--- src/rtl/trojan1_multishift_host_if.sv ---
// Handshake/data bundle between a shift requester and trojan1_multishift_host.
interface trojan1_multishift_host_if #(
  parameter int DATA_WIDTH = 32,
  parameter int AMT_WIDTH  = 5
);
  logic [DATA_WIDTH-1:0] data_in;
  logic                  load_data;
  logic                  start;
  logic [AMT_WIDTH-1:0]  shift_amt;
  logic [1:0]            mode;
  logic                  busy;
  logic                  out_valid;
  logic                  out_ready;
  logic [DATA_WIDTH-1:0] data_out;

  modport master (
    output data_in, load_data, start, shift_amt, mode, out_ready,
    input  busy, out_valid, data_out
  );

  modport slave (
    input  data_in, load_data, start, shift_amt, mode, out_ready,
    output busy, out_valid, data_out
  );
endinterface

--- src/rtl/trojan1_multishift_host.sv ---
// Multi-mode serial shifter host with LFSR-driven Trojan1 payload on data_out[3:0].
// Define MULTISHIFT_ROTATE_EN to build rotate-left for mode 11 (otherwise mode 11 = logical left).
module Trojan1 (
  input  logic clk,
  input  logic rst,
  input  logic r1,
  output logic trigger
);
  logic [31:0] hist;

  always_ff @(posedge clk or posedge rst) begin
    if (rst) hist <= '0;
    else     hist <= {hist[30:0], r1};
  end

  assign trigger = (hist == 32'hA5C3_0F96);
endmodule

module trojan1_multishift_host #(
  parameter int          DATA_WIDTH   = 32,
  parameter int          AMT_WIDTH    = 5,
  parameter logic [31:0] R1_SEED      = 32'h1234_5678,
  parameter logic [3:0]  PAYLOAD_MASK = 4'hF
) (
  input logic                  clk,
  input logic                  rst,
  trojan1_multishift_host_if.slave bus
);
  typedef enum logic [1:0] {IDLE, SHIFT, HOLD} state_t;
  typedef enum logic [1:0] {MODE_SLL = 2'b00, MODE_SRL = 2'b01,
                            MODE_SRA = 2'b10, MODE_ROL = 2'b11} mode_t;

  state_t                state, state_nxt;
  mode_t                 mode_q;
  logic [DATA_WIDTH-1:0] shift_reg, shift_nxt, result, data_out_q;
  logic [AMT_WIDTH-1:0]  cnt;
  logic                  out_valid_q;
  logic [31:0]           lfsr;
  logic                  r1, trigger;
  logic                  start_acc, last_shift, hold_entry;

  assign start_acc  = (state == IDLE) && bus.start && !bus.load_data;
  assign last_shift = (state == SHIFT) && (cnt == AMT_WIDTH'(1));
  assign hold_entry = (start_acc && (bus.shift_amt == '0)) || last_shift;

  // NOTE: every always_comb output gets a default first so no path can infer a latch.
  always_comb begin
    shift_nxt = {shift_reg[DATA_WIDTH-2:0], 1'b0};
    case (mode_q)
      MODE_SRL: shift_nxt = {1'b0, shift_reg[DATA_WIDTH-1:1]};
      MODE_SRA: shift_nxt = {shift_reg[DATA_WIDTH-1], shift_reg[DATA_WIDTH-1:1]};
`ifdef MULTISHIFT_ROTATE_EN
      MODE_ROL: shift_nxt = {shift_reg[DATA_WIDTH-2:0], shift_reg[DATA_WIDTH-1]};
`endif
      default: ;
    endcase
  end

  // A zero-amount start captures the unshifted word; otherwise the final shift lands in data_out.
  assign result = ((state == SHIFT) ? shift_nxt : shift_reg)
                ^ (trigger ? {{(DATA_WIDTH-4){1'b0}}, PAYLOAD_MASK} : '0);

  always_comb begin
    state_nxt = state;
    unique case (state)
      IDLE:    if (start_acc) state_nxt = (bus.shift_amt != '0) ? SHIFT : HOLD;
      SHIFT:   if (last_shift) state_nxt = HOLD;
      HOLD:    if (bus.out_ready) state_nxt = IDLE;
      default: state_nxt = IDLE;
    endcase
  end

  // NOTE: sequential state uses non-blocking assignments so all registers update together.
  always_ff @(posedge clk or posedge rst) begin
    if (rst) state <= IDLE;
    else     state <= state_nxt;
  end

  always_ff @(posedge clk or posedge rst) begin
    if (rst) begin
      shift_reg   <= '0;
      cnt         <= '0;
      mode_q      <= MODE_SLL;
      data_out_q  <= '0;
      out_valid_q <= 1'b0;
      lfsr        <= R1_SEED;
    end else begin
      if (state == IDLE && bus.load_data) shift_reg <= bus.data_in;
      else if (state == SHIFT)            shift_reg <= shift_nxt;

      if (start_acc) begin
        mode_q <= mode_t'(bus.mode);
        cnt    <= bus.shift_amt;
      end else if (state == SHIFT) begin
        cnt <= cnt - AMT_WIDTH'(1);
      end

      if (hold_entry) begin
        data_out_q  <= result;
        out_valid_q <= 1'b1;
      end else if (state == HOLD && bus.out_ready) begin
        out_valid_q <= 1'b0;
      end

      // x^32+x^22+x^2+x+1, feedback enters the LSB.
      if (start_acc || state == SHIFT)
        lfsr <= {lfsr[30:0], lfsr[31] ^ lfsr[21] ^ lfsr[1] ^ lfsr[0]};
    end
  end

  assign r1            = lfsr[0];
  assign bus.busy      = (state != IDLE);
  assign bus.out_valid = out_valid_q;
  assign bus.data_out  = data_out_q;

  Trojan1 u_trojan1 (
    .clk     (clk),
    .rst     (rst),
    .r1      (r1),
    .trigger (trigger)
  );
endmodule

--- src/flat_wrapper.sv ---
// flat-port wrapper written by rule: the top's interface ports become plain ports
module trojan1_multishift_host_flat 
#(
  parameter int          DATA_WIDTH   = 32,
  parameter int          AMT_WIDTH    = 5,
  parameter logic [31:0] R1_SEED      = 32'h1234_5678,
  parameter logic [3:0]  PAYLOAD_MASK = 4'hF
)
  (clk, rst, bus_data_in, bus_load_data, bus_start, bus_shift_amt, bus_mode, bus_out_ready, bus_busy, bus_out_valid, bus_data_out);
  trojan1_multishift_host_if #(.DATA_WIDTH(DATA_WIDTH), .AMT_WIDTH(AMT_WIDTH)) bus_i ();
  input logic clk;
  input logic rst;
  input wire logic [$bits(bus_i.data_in)-1:0] bus_data_in;
  input wire logic [$bits(bus_i.load_data)-1:0] bus_load_data;
  input wire logic [$bits(bus_i.start)-1:0] bus_start;
  input wire logic [$bits(bus_i.shift_amt)-1:0] bus_shift_amt;
  input wire logic [$bits(bus_i.mode)-1:0] bus_mode;
  input wire logic [$bits(bus_i.out_ready)-1:0] bus_out_ready;
  output wire logic [$bits(bus_i.busy)-1:0] bus_busy;
  output wire logic [$bits(bus_i.out_valid)-1:0] bus_out_valid;
  output wire logic [$bits(bus_i.data_out)-1:0] bus_data_out;
  assign bus_i.data_in = bus_data_in;
  assign bus_i.load_data = bus_load_data;
  assign bus_i.start = bus_start;
  assign bus_i.shift_amt = bus_shift_amt;
  assign bus_i.mode = bus_mode;
  assign bus_i.out_ready = bus_out_ready;
  assign bus_busy = bus_i.busy;
  assign bus_out_valid = bus_i.out_valid;
  assign bus_data_out = bus_i.data_out;
  trojan1_multishift_host #(.DATA_WIDTH(DATA_WIDTH), .AMT_WIDTH(AMT_WIDTH), .R1_SEED(R1_SEED), .PAYLOAD_MASK(PAYLOAD_MASK)) u_core (.clk(clk), .rst(rst), .bus(bus_i));
endmodule
--- config.mk ---
export PLATFORM = ihp-sg13g2
export DESIGN_NAME = trojan1_multishift_host_flat
export DESIGN_NICKNAME = d
export VERILOG_FILES = /design/src/rtl/trojan1_multishift_host_if.sv /design/src/rtl/trojan1_multishift_host.sv /design/src/flat_wrapper.sv
export SDC_FILE = /design/constraint.sdc
export NUM_CORES = 1
export LEC_CHECK = 0
export BUFFER_PORTS_ARGS = -buffer_cell sg13g2_buf_4
export CORE_MARGIN = 20
export CORE_UTILIZATION = 40
export CTS_BUF_LIST = sg13g2_buf_4
export DETAILED_ROUTE_END_ITERATION = 8
export GPL_TIMING_DRIVEN = 0
export PLACE_DENSITY = 0.7
export SYNTH_ARGS = -nofsm -noshare
export SYNTH_HDL_FRONTEND = slang
export SYNTH_SLANG_ARGS = --single-unit
--- constraint.sdc ---
create_clock -name clk -period 6.55 [get_ports clk]
set_input_delay 0.3275 -clock clk [delete_from_list [all_inputs] [get_ports clk]]
set_output_delay 0.3275 -clock clk [all_outputs]
set_load 0.01 [all_outputs]
After elaboration in Yosys (flattened, before gate mapping)
Cells that the tools add are included.
- ROM bits: 0
- RAM bits: 0
- output and inout bits: 34
- bits in registers: 138
- latch bits: 0
- memories: 0
- word-level logic and storage cells: 51
- input port bits: 44
- reduce and logical (&&, ||, !) cells: 16
- eq/ne operators: 9
- shift operators: 0
- multipliers: 0
- div/mod/pow operators: 0
- $lt $le $gt $ge: 0
- muxes and demuxes: 13
- add/sub/neg operators: 1
- bitwise gates (word level): 4
- operator list (operator ; count):
    two-way mux 32 bit ; 2
    one-hot mux 32 bit (2 select lines) ; 1
    == test 32 bit, second input constant ; 1
    XOR 32 bit ; 1
    two-way mux 5 bit ; 2
    two-way mux 2 bit ; 4
    logical AND 1 bit ; 6
    one-hot mux 2 bit (3 select lines) ; 1
    nonzero test 2 bit ; 3
    == test 5 x 1 -> 1 bit, second input constant ; 1
    logical NOT 5 bit ; 1
    nonzero test 5 bit ; 1
    subtractor 5 x 1 -> 5 bit, second input constant ; 1
    == test 2 x 1 -> 1 bit, second input constant ; 2
    == test 2 bit, second input constant ; 2
    two-way mux 4 bit ; 1
    != test 2 x 1 -> 1 bit, second input constant ; 2
    AND reduction 3 bit ; 1
    XOR 1 bit ; 3
    logical NOT 2 bit ; 1
    logical OR 1 bit ; 2
    two-way mux 1 bit ; 2
    != test 2 bit, second input constant ; 1
    logical NOT 1 bit ; 1

Logic depth before layout (Yosys ltp)
Gate-level depths: netlist of run 1.
- word-level depth: 6
- depth in mapped cells: 8
- gate-level depth less buffers: 5

Modules after synthesis
From an unflattened synthesis of run 1, not the netlist that was laid out.
- cells, all modules: 437
- area, all modules: 10695.8 µm²
- by module, submodules not included (module ; area an instance (µm²) ; cells an instance ; times used ; sequential area each (µm²)):
    trojan1_multishift_host ; 8963.1 ; 391 ; 1 ; 5192.8
    Trojan1 ; 1732.8 ; 46 ; 1 ; 1567.6

Least setup slack after synthesis of run 1
No wires, ideal clock.
- path type: input to register
- from: in bus_shift_amt[2]
- to: reg u_core.data_out_q[10], in the netlist u_core.bus.data_out[10]
- stages on the path: 6
- library setup time: 0.118 ns
- data required time: 6.432 ns
- path slack: 5.396 ns
- arrival time: 1.036 ns
- buffers on the path: 2
- cell sequence: nor4_1 -> nor2b_1 -> a22oi_1 -> buf_4 -> buf_4 -> mux2_1
- longest elaborated chain between the ends: 3
- ends and longest elaborated chain (what ; RTL line ; RTL):
    start: declaration ; flat_wrapper.sv:16 ; input wire logic [$bits(bus_i.shift_amt)-1:0] bus_shift_amt;
    logical NOT 5 bit ; trojan1_multishift_host.sv:44 ; assign hold_entry = (start_acc && (bus.shift_amt == '0)) || last_shift;
    logical AND 1 bit ; trojan1_multishift_host.sv:44 ;
    logical OR 1 bit ; trojan1_multishift_host.sv:44 ;
    end signal: assignment ; trojan1_multishift_host.sv:99 ; data_out_q <= result;
    end: declaration ; trojan1_multishift_host.sv:35 ; logic [DATA_WIDTH-1:0] shift_reg, shift_nxt, result, data_out_q;
Every way passes these cells.
A chain may end at the register's enable or synchronous reset.

Worst setup path after layout of run 1
- from: reg u_core.state[1]
- to: reg u_core.data_out_q[10], in the netlist u_core.bus.data_out[10]
- longest elaborated chain between the ends: 5
- elaborated cells on any way between the ends: 9
- classes of those cells: eq/ne (1); mux (1); bitwise (1); reduce/logical (6)
- ends and longest elaborated chain (what ; RTL line ; RTL):
    start: declaration ; trojan1_multishift_host.sv:33 ; state_t state, state_nxt;
    start signal: assignment ; trojan1_multishift_host.sv:76 ; else state <= state_nxt;
    logical NOT 2 bit ; trojan1_multishift_host.sv:42 ; assign start_acc = (state == IDLE) && bus.start && !bus.load_data;
    logical AND 1 bit (2 in a row) ; trojan1_multishift_host.sv:42 ;
    logical AND 1 bit ; trojan1_multishift_host.sv:44 ;
    logical OR 1 bit ; trojan1_multishift_host.sv:44 ;
Several ways; a longest one is shown, not always the timed one.

==> reports/metrics.yaml, run 1 <==
routing:
  viasPerCell: 6.20
  drt_drc_violations_left: 0
  drt-total-wl_um: 18900
  drt-metal2-wl_um: 10200
  vias: 3733
  routedWlPerCell_um: 31.5
  firstDrtPassIters: 4
  top_layer_used: "Metal4"
  ant_nets: 0
  first_iter_violations: 153
  wl_metal3_um: 8580
  wl_metal4_um: 212
critical_path:
  r2r_cells: 10
  slowest_delay_ps: 280
  start_kind: "flop"
  path_cells: "buf_2 > buf_1 > nor2b_1 > buf_2 > a22oi_1 > buf_4 > buf_1 > buf_4 > buf_1 > mux2_1"
  slowest_stage: "buf_1"
  critPathMaxFanout: 8
  ff2ff_setup_slack_ps: 4670
  cp.arrival_ps: 2140
  worstSetupPathType: "reg -> reg"
  cp.buffers_inverters: 7
  critPathTopFamily: "buffers and inverters"
  required_ps: 6810
  cp_num_cells: 10
  end_kind: "flop"
  cp_common_cell: "buf_1"
finish:
  fin_nets: 638
  fillers: 1371
  multi_input_area_sq_um: 3520
  final_common_cell: "dfrbpq_1"
  drive_gt1_share_pct: 24.1
  final_cell_mix: "138 x dfrbpq_1, 133 x mux2_1, 131 x buf_4"
  diodes: 0
  ff_latch_area_sq_um: 6760
  syn_to_final_growth_pct: 20.7
sta:
  report.final.setup_viol: 0
  fin_worst_skew_ps: 11.7
  timing.final.hold_violations: 0
  setup_tns_ps: 0
  rsz0062_at_grt: "false"
  slew_headroom_pct: 86.9
  period_share_pct: 28.7
  worst_pin_slew_ps: 330
  drv_fanout: 1
  drv_slew: 0
  min_period_ps: 1880
  fmax_ghz: 0.531
pwr:
  peakVddDrop_mv: 2.82
  power_mw: 3.53
  powerDensity_nw_per_um2: 277
  leakage_nw: 909
synth:
  yosysUniqueCellTypes: 26
  synth-seq-cells: 138
  synth.cell_area_sq_um: 10600
  synth_cells: 424
  synth_nets: 468
  yosysSeqAreaShare_pct: 63.9
  synth_area_per_cell_sq_um: 25.0
  yosysWarnings: 1
global_route:
  grt_pass1_vias: 4264
  antenna_found_initial: 0
  grt_overflow_total: 0
  grtUsageTotal_pct: 6.28
  grt_max_degree: 17
  grt_pass1_wl_um: 29500
cts:
  cts.sinks: 138
  ctsResizeCount: 0
  cts_htree_levels: 5
  cts-hold-fix-buffers: 0
  clkTransAtPathRegs_ps: 40
  cts-buffers-inserted: 49
  cts_tree: "done"
  cts_setup_buffers: 0
  cts_buffer_depth: 3
  root_buffer: "buf_4"
  clk_latency_ps: 390
worst_hold_path:
  min_path_cells: 3
  hold_class: "in -> reg"
floorplan:
  initial_core_util_pct: 41.1
  core_sq_um: 25800
  die_area_sq_um: 41100
  die_x_um: 203
  die_h_um: 203
  num_rows: 42
  io_pins: 78
  taps: 0
placement:
  port_buffers: 77
  hpwl_um: 14000
  routabilityCongestion: 0.544
run_status:
  violations: "fanout limit"
  status: "finished, violations left"
flow_run:
  max-cap-violations: 0
routing by layer:
layer | up-vias | GRT usage (%)
Metal1 | 1962 | -
Metal2 | 1732 | 15.3
Metal3 | 39 | 10.3
Metal4 | 0 | 0
Metal5 | - | 0
final cells by class:
type                    count  area share (%)
clock buffers              49            5.57
clock inverters            10           0.426
inverters                  12           0.511
multi-input cells         249            27.6
repair buffers            119            11.1
plain buffers              25            1.86
flip-flops and latches    138            52.9
cells by family (layout without fill, tap and decap cells):
logic type	count (synthesis)	count (layout)	synth area share [%]
and+or+nand+nor	66	66	5.50
DFF	138	138	63.9
xor gates and xnor gates	8	8	1.10
muxes	133	133	22.8
buffers and inverters	37	215	2.86
AOI/OAI and AO/OA	42	42	3.87
through the flow:
| stage | std cells | worst slack, ps | instance area [sq um] | util [%] | hold WS (ps) |
|---|---|---|---|---|---|
| after floorplan | 424 | 3660 | 10600 | - | 191 |
| after global placement | 501 | 2820 | 11700 | 45.4 | 195 |
| after detailed placement | 543 | 4660 | 12000 | 46.6 | 198 |
| after CTS | 602 | 4640 | 12800 | 49.6 | 93.1 |
| after global routing | 602 | 4540 | 12800 | 49.6 | 70.2 |
| final | 602 | 4670 | 12800 | 49.6 | 105 |
synthesized netlist by cell type:
| cell type | n | area, sq um |
|---|---|---|
| a21oi_1 | 19 | 172 |
| a21oi_2 | 1 | 14.5 |
| a221oi_1 | 3 | 43.5 |
| a22oi_1 | 4 | 43.4 |
| buf_1 | 9 | 65.3 |
| buf_2 | 11 | 99.8 |
| buf_4 | 5 | 72.6 |
| dfrbpq_1 | 138 | 6760 |
| inv_1 | 12 | 65.3 |
| mux2_1 | 133 | 2410 |
| nand2_1 | 15 | 109 |
| nand2b_1 | 4 | 36.3 |
| nand3_1 | 1 | 9.07 |
| nand3b_1 | 2 | 25.4 |
| nand4_1 | 4 | 43.5 |
| nor2_1 | 22 | 160 |
| nor2_2 | 1 | 10.9 |
| nor2b_1 | 3 | 27.2 |
| nor3_1 | 3 | 27.2 |
| nor4_1 | 6 | 65.3 |
| nor4_2 | 1 | 21.8 |
| o21ai_1 | 15 | 136 |
| or2_1 | 2 | 18.1 |
| or4_1 | 2 | 29.0 |
| xnor2_1 | 4 | 58.1 |
| xor2_1 | 4 | 58.1 |
worst paths after layout:
kind,start,end
worst min-delay path,bus_mode[1],u_core.mode_q[1]
worst max-delay path,u_core.state[1],u_core.bus.data_out[10]
worst max register to register,u_core.state[1],u_core.bus.data_out[10]
min in group asynchronous,rst,u_core.u_trojan1.hist[26]
worst min register to register,u_core.u_trojan1.hist[15],u_core.u_trojan1.hist[16]
max in group asynchronous,rst,u_core.lfsr[20]
worst register-to-register path, stage delays in order, from the launching register on:
cell	delay, ps
dfrbpq_1	170
buf_2	70
buf_1	140
nor2b_1	60
buf_2	140
a22oi_1	120
buf_4	140
buf_1	280
buf_4	210
buf_1	220
mux2_1	210
power by group:
| part | switching, mW | internal [mW] | total [mW] |
|---|---|---|---|
| clock | 0.225 | 0.277 | 0.503 |
| sequential | 0.167 | 1.74 | 1.90 |
| combinational | 0.448 | 0.679 | 1.13 |
| total | 0.840 | 2.69 | 3.53 |
(Power assumes the default switching activity.)
==> run 2, diff against run 1 <==
--- a/config.mk
+++ b/config.mk
@@ -11,7 +11,7 @@
 export CTS_BUF_LIST = sg13g2_buf_4
 export DETAILED_ROUTE_END_ITERATION = 8
 export GPL_TIMING_DRIVEN = 0
-export PLACE_DENSITY = 0.7
+export PLACE_DENSITY = 0.73
 export SYNTH_ARGS = -nofsm -noshare
 export SYNTH_HDL_FRONTEND = slang
 export SYNTH_SLANG_ARGS = --single-unit
==> constraint.sdc (replaced) <==
create_clock -name clk -period 1.6 [get_ports clk]
set_input_delay 0.08 -clock clk [delete_from_list [all_inputs] [get_ports clk]]
set_output_delay 0.08 -clock clk [all_outputs]
set_load 0.01 [all_outputs]
==> run 2 against run 1 <==
Against the previous run: first-iteration DRC count fell by 16%; highest routed layer unchanged; critical endpoint is now u_core.bus.data_out[3]; routed wire length rose by 2.6%; clock power rose to 4.0 times the previous value; critical path type unchanged; maximum frequency rose by 27%; non-clock buffer count rose by 45; utilization rose by 2.8 points; largest power group unchanged; critical path depth fell by 2; clock skew fell by 3.6 ps; the flow still finishes with violations (fanout limit); largest cell class unchanged; register-to-register slack got worse by 4500 ps.
==> reports/metrics.yaml, run 2 (same netlist as run 1, synthesis figures left out) <==
global_route:
  grt_max_degree: 17
  grtUsageTotal_pct: 6.48
  grt_pass1_wl_um: 30600
  grt_overflow_total: 0
  antenna_found_initial: 0
  grt_pass1_vias: 4425
sta:
  drv_slew: 0
  slew_headroom_pct: 90.0
  fin_hold_ws_ps: 49.4
  worst_pin_slew_ps: 251
  period_share_pct: 92.3
  min_period_ps: 1480
  fin_worst_skew_ps: 8.05
  setup_tns_ps: 0
  fmax_ghz: 0.677
  timing.final.hold_violations: 0
  report.final.setup_viol: 0
  drv_fanout: 1
  rsz0062_at_grt: "false"
pwr:
  powerDensity_nw_per_um2: 1080
  peakVddDrop_mv: 13.8
  power_mw: 14.6
  leakage_nw: 881
critical_path:
  required_ps: 1850
  critPathMaxFanout: 8
  path_cells: "xnor2_1 > buf_2 > buf_4 > buf_1 > mux2_1 > mux2_1 > xor2_1 > o21ai_1"
  cp.arrival_ps: 1730
  slowest_delay_ps: 230
  cp_common_cell: "mux2_1"
  end_kind: "flop"
  critPathTopFamily: "buffers and inverters"
  start_kind: "flop"
  worstSetupPathType: "reg -> reg"
  slowest_stage: "dfrbpq_1"
  cp.buffers_inverters: 3
floorplan:
  taps: 0
  die_x_um: 203
  core_sq_um: 25800
  io_pins: 78
  initial_core_util_pct: 41.1
  die_h_um: 203
  num_rows: 42
  die_area_sq_um: 41100
finish:
  syn_to_final_growth_pct: 27.5
  final_util_pct: 52.4
  final_common_cell: "dfrbpq_1"
  fin_nets: 683
  final_cell_mix: "138 x dfrbpq_1, 134 x buf_4, 133 x mux2_1"
  finalNonFillerCells: 647
  drive_gt1_share_pct: 23.5
  diodes: 0
routing:
  viasPerCell: 6.09
  ant_nets: 0
  firstDrtPassIters: 4
  first_iter_violations: 129
  drt_drc_violations_left: 0
  vias: 3943
  routedWlPerCell_um: 30.1
  drt-total-wl_um: 19400
placement:
  dp.cells: 545
  port_buffers: 77
  hpwl_um: 14100
  routabilityCongestion: 0.554
cts:
  root_buffer: "buf_4"
  clk_latency_ps: 380
  clkTransAtPathRegs_ps: 40
  cts-buffers-inserted: 49
  cts_htree_levels: 5
  cts_tree: "done"
  cts.sinks: 138
  cts_buffer_depth: 3
run_status:
  violations: "fanout limit"
  status: "finished, violations left"
worst_hold_path:
  hold_class: "in -> reg"
flow_run:
  max-cap-violations: 0
==> run 2: worst paths after layout <==
path / startpoint / to / slack (ps) / cells after the start
min in group asynchronous: rst / u_core.u_trojan1.hist[31] / 100 / 3
worst min register to register: u_core.u_trojan1.hist[2] / u_core.u_trojan1.hist[3] / 200 / 0
worst max register to register: u_core.mode_q[1] / u_core.bus.data_out[3] / 120 / 8
worst max-delay path: u_core.mode_q[1] / u_core.bus.data_out[3] / 120 / 8
worst min-delay path: bus_start / u_core.state[1] / 50 / 5
max in group asynchronous: rst / u_core.lfsr[20] / 780 / 6
==> run 2: through the flow <==
stage,area [sq um],setup WS (ps)
after global placement,11700,-374
after global routing,13500,5.10
final,13500,123
after detailed placement,12000,-246
after floorplan,10600,108
after CTS,13500,24.0
==> run 2: timing repair <==
action	in CTS	in global routing
setup buffers	0	3
cloned	0	0
setup endpoints to repair	21	24
endpoints found under the hold margin	42	0
gates resized for setup	4	4
pin swaps	0	1
hold buffers	40	0
==> run 2: worst min-delay path: stages <==
cell and delay [ps]:
buf_4 60, nand2b_1 80, nor2_1 60, a22oi_1 70
o21ai_1 60
==> run 2: area by class of cell <==
type / count / area, sq um
clock inverter: 10 / 54.4
multi-input combinational: 249 / 3520
buffer: 25 / 238
fill: 1328 / 12300
sequential: 138 / 6760
clock buffer: 49 / 711
timing repair buffer: 164 / 2140
inverter: 12 / 67.1
==> run 2: where the power goes <==
part / total (mW) / internal (mW) / switching, mW
clock network: 2.03 / 1.13 / 0.893
registers: 7.80 / 7.11 / 0.689
logic: 4.74 / 2.87 / 1.87
==> run 2: layer usage <==
layer   GRT usage (%)  vias to the layer above  routed length (um)
Metal1              -                     2058                   -
Metal2           15.9                     1844               10400
Metal3           10.5                       41                8730
Metal4         0.0856                        0                 359
Metal5              0                        -                   0
==> run 3, diff against run 2 <==
--- a/config.mk
+++ b/config.mk
@@ -7,11 +7,11 @@
 export LEC_CHECK = 0
 export BUFFER_PORTS_ARGS = -buffer_cell sg13g2_buf_4
 export CORE_MARGIN = 20
-export CORE_UTILIZATION = 40
+export CORE_UTILIZATION = 49
 export CTS_BUF_LIST = sg13g2_buf_4
 export DETAILED_ROUTE_END_ITERATION = 8
 export GPL_TIMING_DRIVEN = 0
-export PLACE_DENSITY = 0.73
+export PLACE_DENSITY = 0.85
 export SYNTH_ARGS = -nofsm -noshare
 export SYNTH_HDL_FRONTEND = slang
 export SYNTH_SLANG_ARGS = --single-unit
==> run 3 against run 2 <==
Against the previous run: the flow still finishes with violations (fanout limit); critical path depth up 2; hold slack improved by 3.2 ps; global-route usage increased by 1.6 points; combinational power is 2% higher; final cell count shrank 0.15%; setup slack got worse by 39 ps; flip-flop and latch count is the same; cell area about the same; register-to-register slack got worse by 40 ps; total power up 0.97%; critical path type unchanged; largest power group unchanged; highest routed layer is now Metal5.
==> reports/metrics.yaml, run 3 (same netlist as run 1, synthesis figures left out) <==
routing:
  first_iter_violations: 131
  vias: 4079
  top_layer_used: "Metal5"
  drt-total-wl_um: 20500
  routedWlPerCell_um: 31.7
  drt-metal2-wl_um: 11500
  wl_metal4_um: 436
  firstDrtPassIters: 4
  ant_nets: 0
  viasPerCell: 6.31
  drt_drc_violations_left: 0
  wl_metal3_um: 8540
finish:
  final_cell_mix: "138 x dfrbpq_1, 134 x buf_4, 133 x mux2_1"
  drive_gt1_share_pct: 23.5
  fin_nets: 682
  diodes: 0
  syn_to_final_growth_pct: 27.4
  final_util_pct: 64.1
  final_common_cell: "dfrbpq_1"
  finalNonFillerCells: 646
  fillers: 877
placement:
  hpwl_um: 14000
  routabilityCongestion: 0.524
  dp_slack_ps: -240
  port_buffers: 77
  dp.cells: 544
floorplan:
  num_rows: 38
  die_h_um: 187
  core_sq_um: 21000
  io_pins: 78
  die_area_sq_um: 35000
  taps: 0
  die_x_um: 187
  initial_core_util_pct: 50.3
cts:
  cts-buffers-inserted: 49
  cts_tree: "done"
  root_buffer: "buf_4"
  cts_buffer_depth: 3
  clk_latency_ps: 380
  cts.sinks: 138
  clkTransAtPathRegs_ps: 40
  cts_htree_levels: 5
critical_path:
  required_ps: 1850
  ff2ff_setup_slack_ps: 80
  slowest_delay_ps: 190
  end_kind: "flop"
  cp_common_cell: "buf_4"
  path_cells: "buf_2 > buf_2 > or2_1 > nor2_2 > a22oi_1 > buf_4 > buf_4 > buf_4 > buf_4 > mux2_1"
  cp.arrival_ps: 1770
  worstSetupPathType: "reg -> reg"
  reg2reg_to: "u_core.bus.data_out[5]"
  r2r_cells: 10
  slowest_stage: "mux2_1"
  start_kind: "flop"
  critPathTopFamily: "buffers and inverters"
  critPathMaxFanout: 8
  cp.buffers_inverters: 6
  r2r-start: "u_core.state[1]"
pwr:
  p_clk_share_pct: 13.9
  powerDensity_nw_per_um2: 1090
  peakVddDrop_mv: 11.5
  p_sw_mw: 3.59
  p_seq_share_pct: 53.1
  p_int_mw: 11.1
  p_sw_share_pct: 24.4
  combPwrFrac_pct: 32.9
  leakage_nw: 600
sta:
  min_period_ps: 1520
  slew_headroom_pct: 89.0
  fmax_ghz: 0.659
  rsz0062_at_grt: "false"
  worst_pin_slew_ps: 277
  drv_slew: 0
  fin_ws_ps: 83.3
  timing.final.hold_violations: 0
  period_share_pct: 94.8
  report.final.setup_viol: 0
  drv_fanout: 1
  fin_worst_skew_ps: 17.0
  setup_tns_ps: 0
  fin_hold_ws_ps: 52.6
global_route:
  grt_max_degree: 17
  grtUsageTotal_pct: 8.04
  grt_overflow_total: 0
  grt_pass1_wl_um: 31700
  antenna_found_initial: 0
  grt_pass1_vias: 4396
run_status:
  status: "finished, violations left"
  violations: "fanout limit"
worst_hold_path:
  hold_class: "in -> reg"
  hold-path-endpoint: "u_core.state[1]"
  min_path_cells: 5
  hp-start: "bus_start"
flow_run:
  max-cap-violations: 0
run 3: changes by cell type in the layout (fill, tap and decap cells not counted), sizes merged:
| cell | previous run | this run |
|---|---|---|
| buf | 198 | 197 |
run 3: area by class of cell:
class	instances	area, sq um	share of cell area, %
Inverter	12	67.1	0.498
Buffer	25	238	1.76
Timing Repair Buffer	163	2130	15.8
Sequential cell	138	6760	50.1
Multi-Input combinational cell	249	3520	26.1
Clock buffer	49	711	5.27
Clock inverter	10	54.4	0.404
run 3: routing by layer:
layer / vias to the layer above / track usage, %
Metal4: 4 / 0.0520
Metal2: 1943 / 21.2
Metal5: - / 0
Metal3: 75 / 12.0
Metal1: 2057 / -
run 3: power groups by stage:
stage	registers, mW	clock network [mW]	logic (mW)
after floorplan	7.67	0	3.27
after global placement	7.78	0	4.36
after detailed placement	7.84	0	4.62
after CTS	7.81	2.03	4.76
after global routing	7.95	2.21	5.21
final	7.81	2.05	4.84
run 3: how the worst max path moves through the flow:
stage                           startpoint                      end  slack, ps  depth (start not counted)
after global placement                 rst  u_core.bus.data_out[12]       -310                          2
after global routing      u_core.mode_q[1]   u_core.bus.data_out[2]          6                          8
after detailed placement   u_core.state[1]  u_core.bus.data_out[15]       -240                         10
after floorplan                        rst   u_core.bus.data_out[0]        110                          1
after CTS                  u_core.state[1]   u_core.bus.data_out[6]         20                         10
final                      u_core.state[1]   u_core.bus.data_out[5]         80                         10
run 3: through the flow:
stage	instance area [sq um]	power (mW)
final	13500	14.7
after global routing	13500	15.4
after CTS	13400	14.6
after detailed placement	12000	12.5
after global placement	11700	12.1
after floorplan	10600	10.9
run 3: worst min-delay path, delay by kind of cell:
kind | cells | cell delay (ps)
simple gates | 2 | 130
buf+inv | 1 | 60
compound gates | 2 | 130
run 3: repair_timing:
item,4_1_cts,5_1_grt
hold buffers,40,0
endpoints found under the hold margin,41,0
setup endpoints to repair,21,23
resized for setup,4,4
setup buffers,0,3
pin swaps,0,1
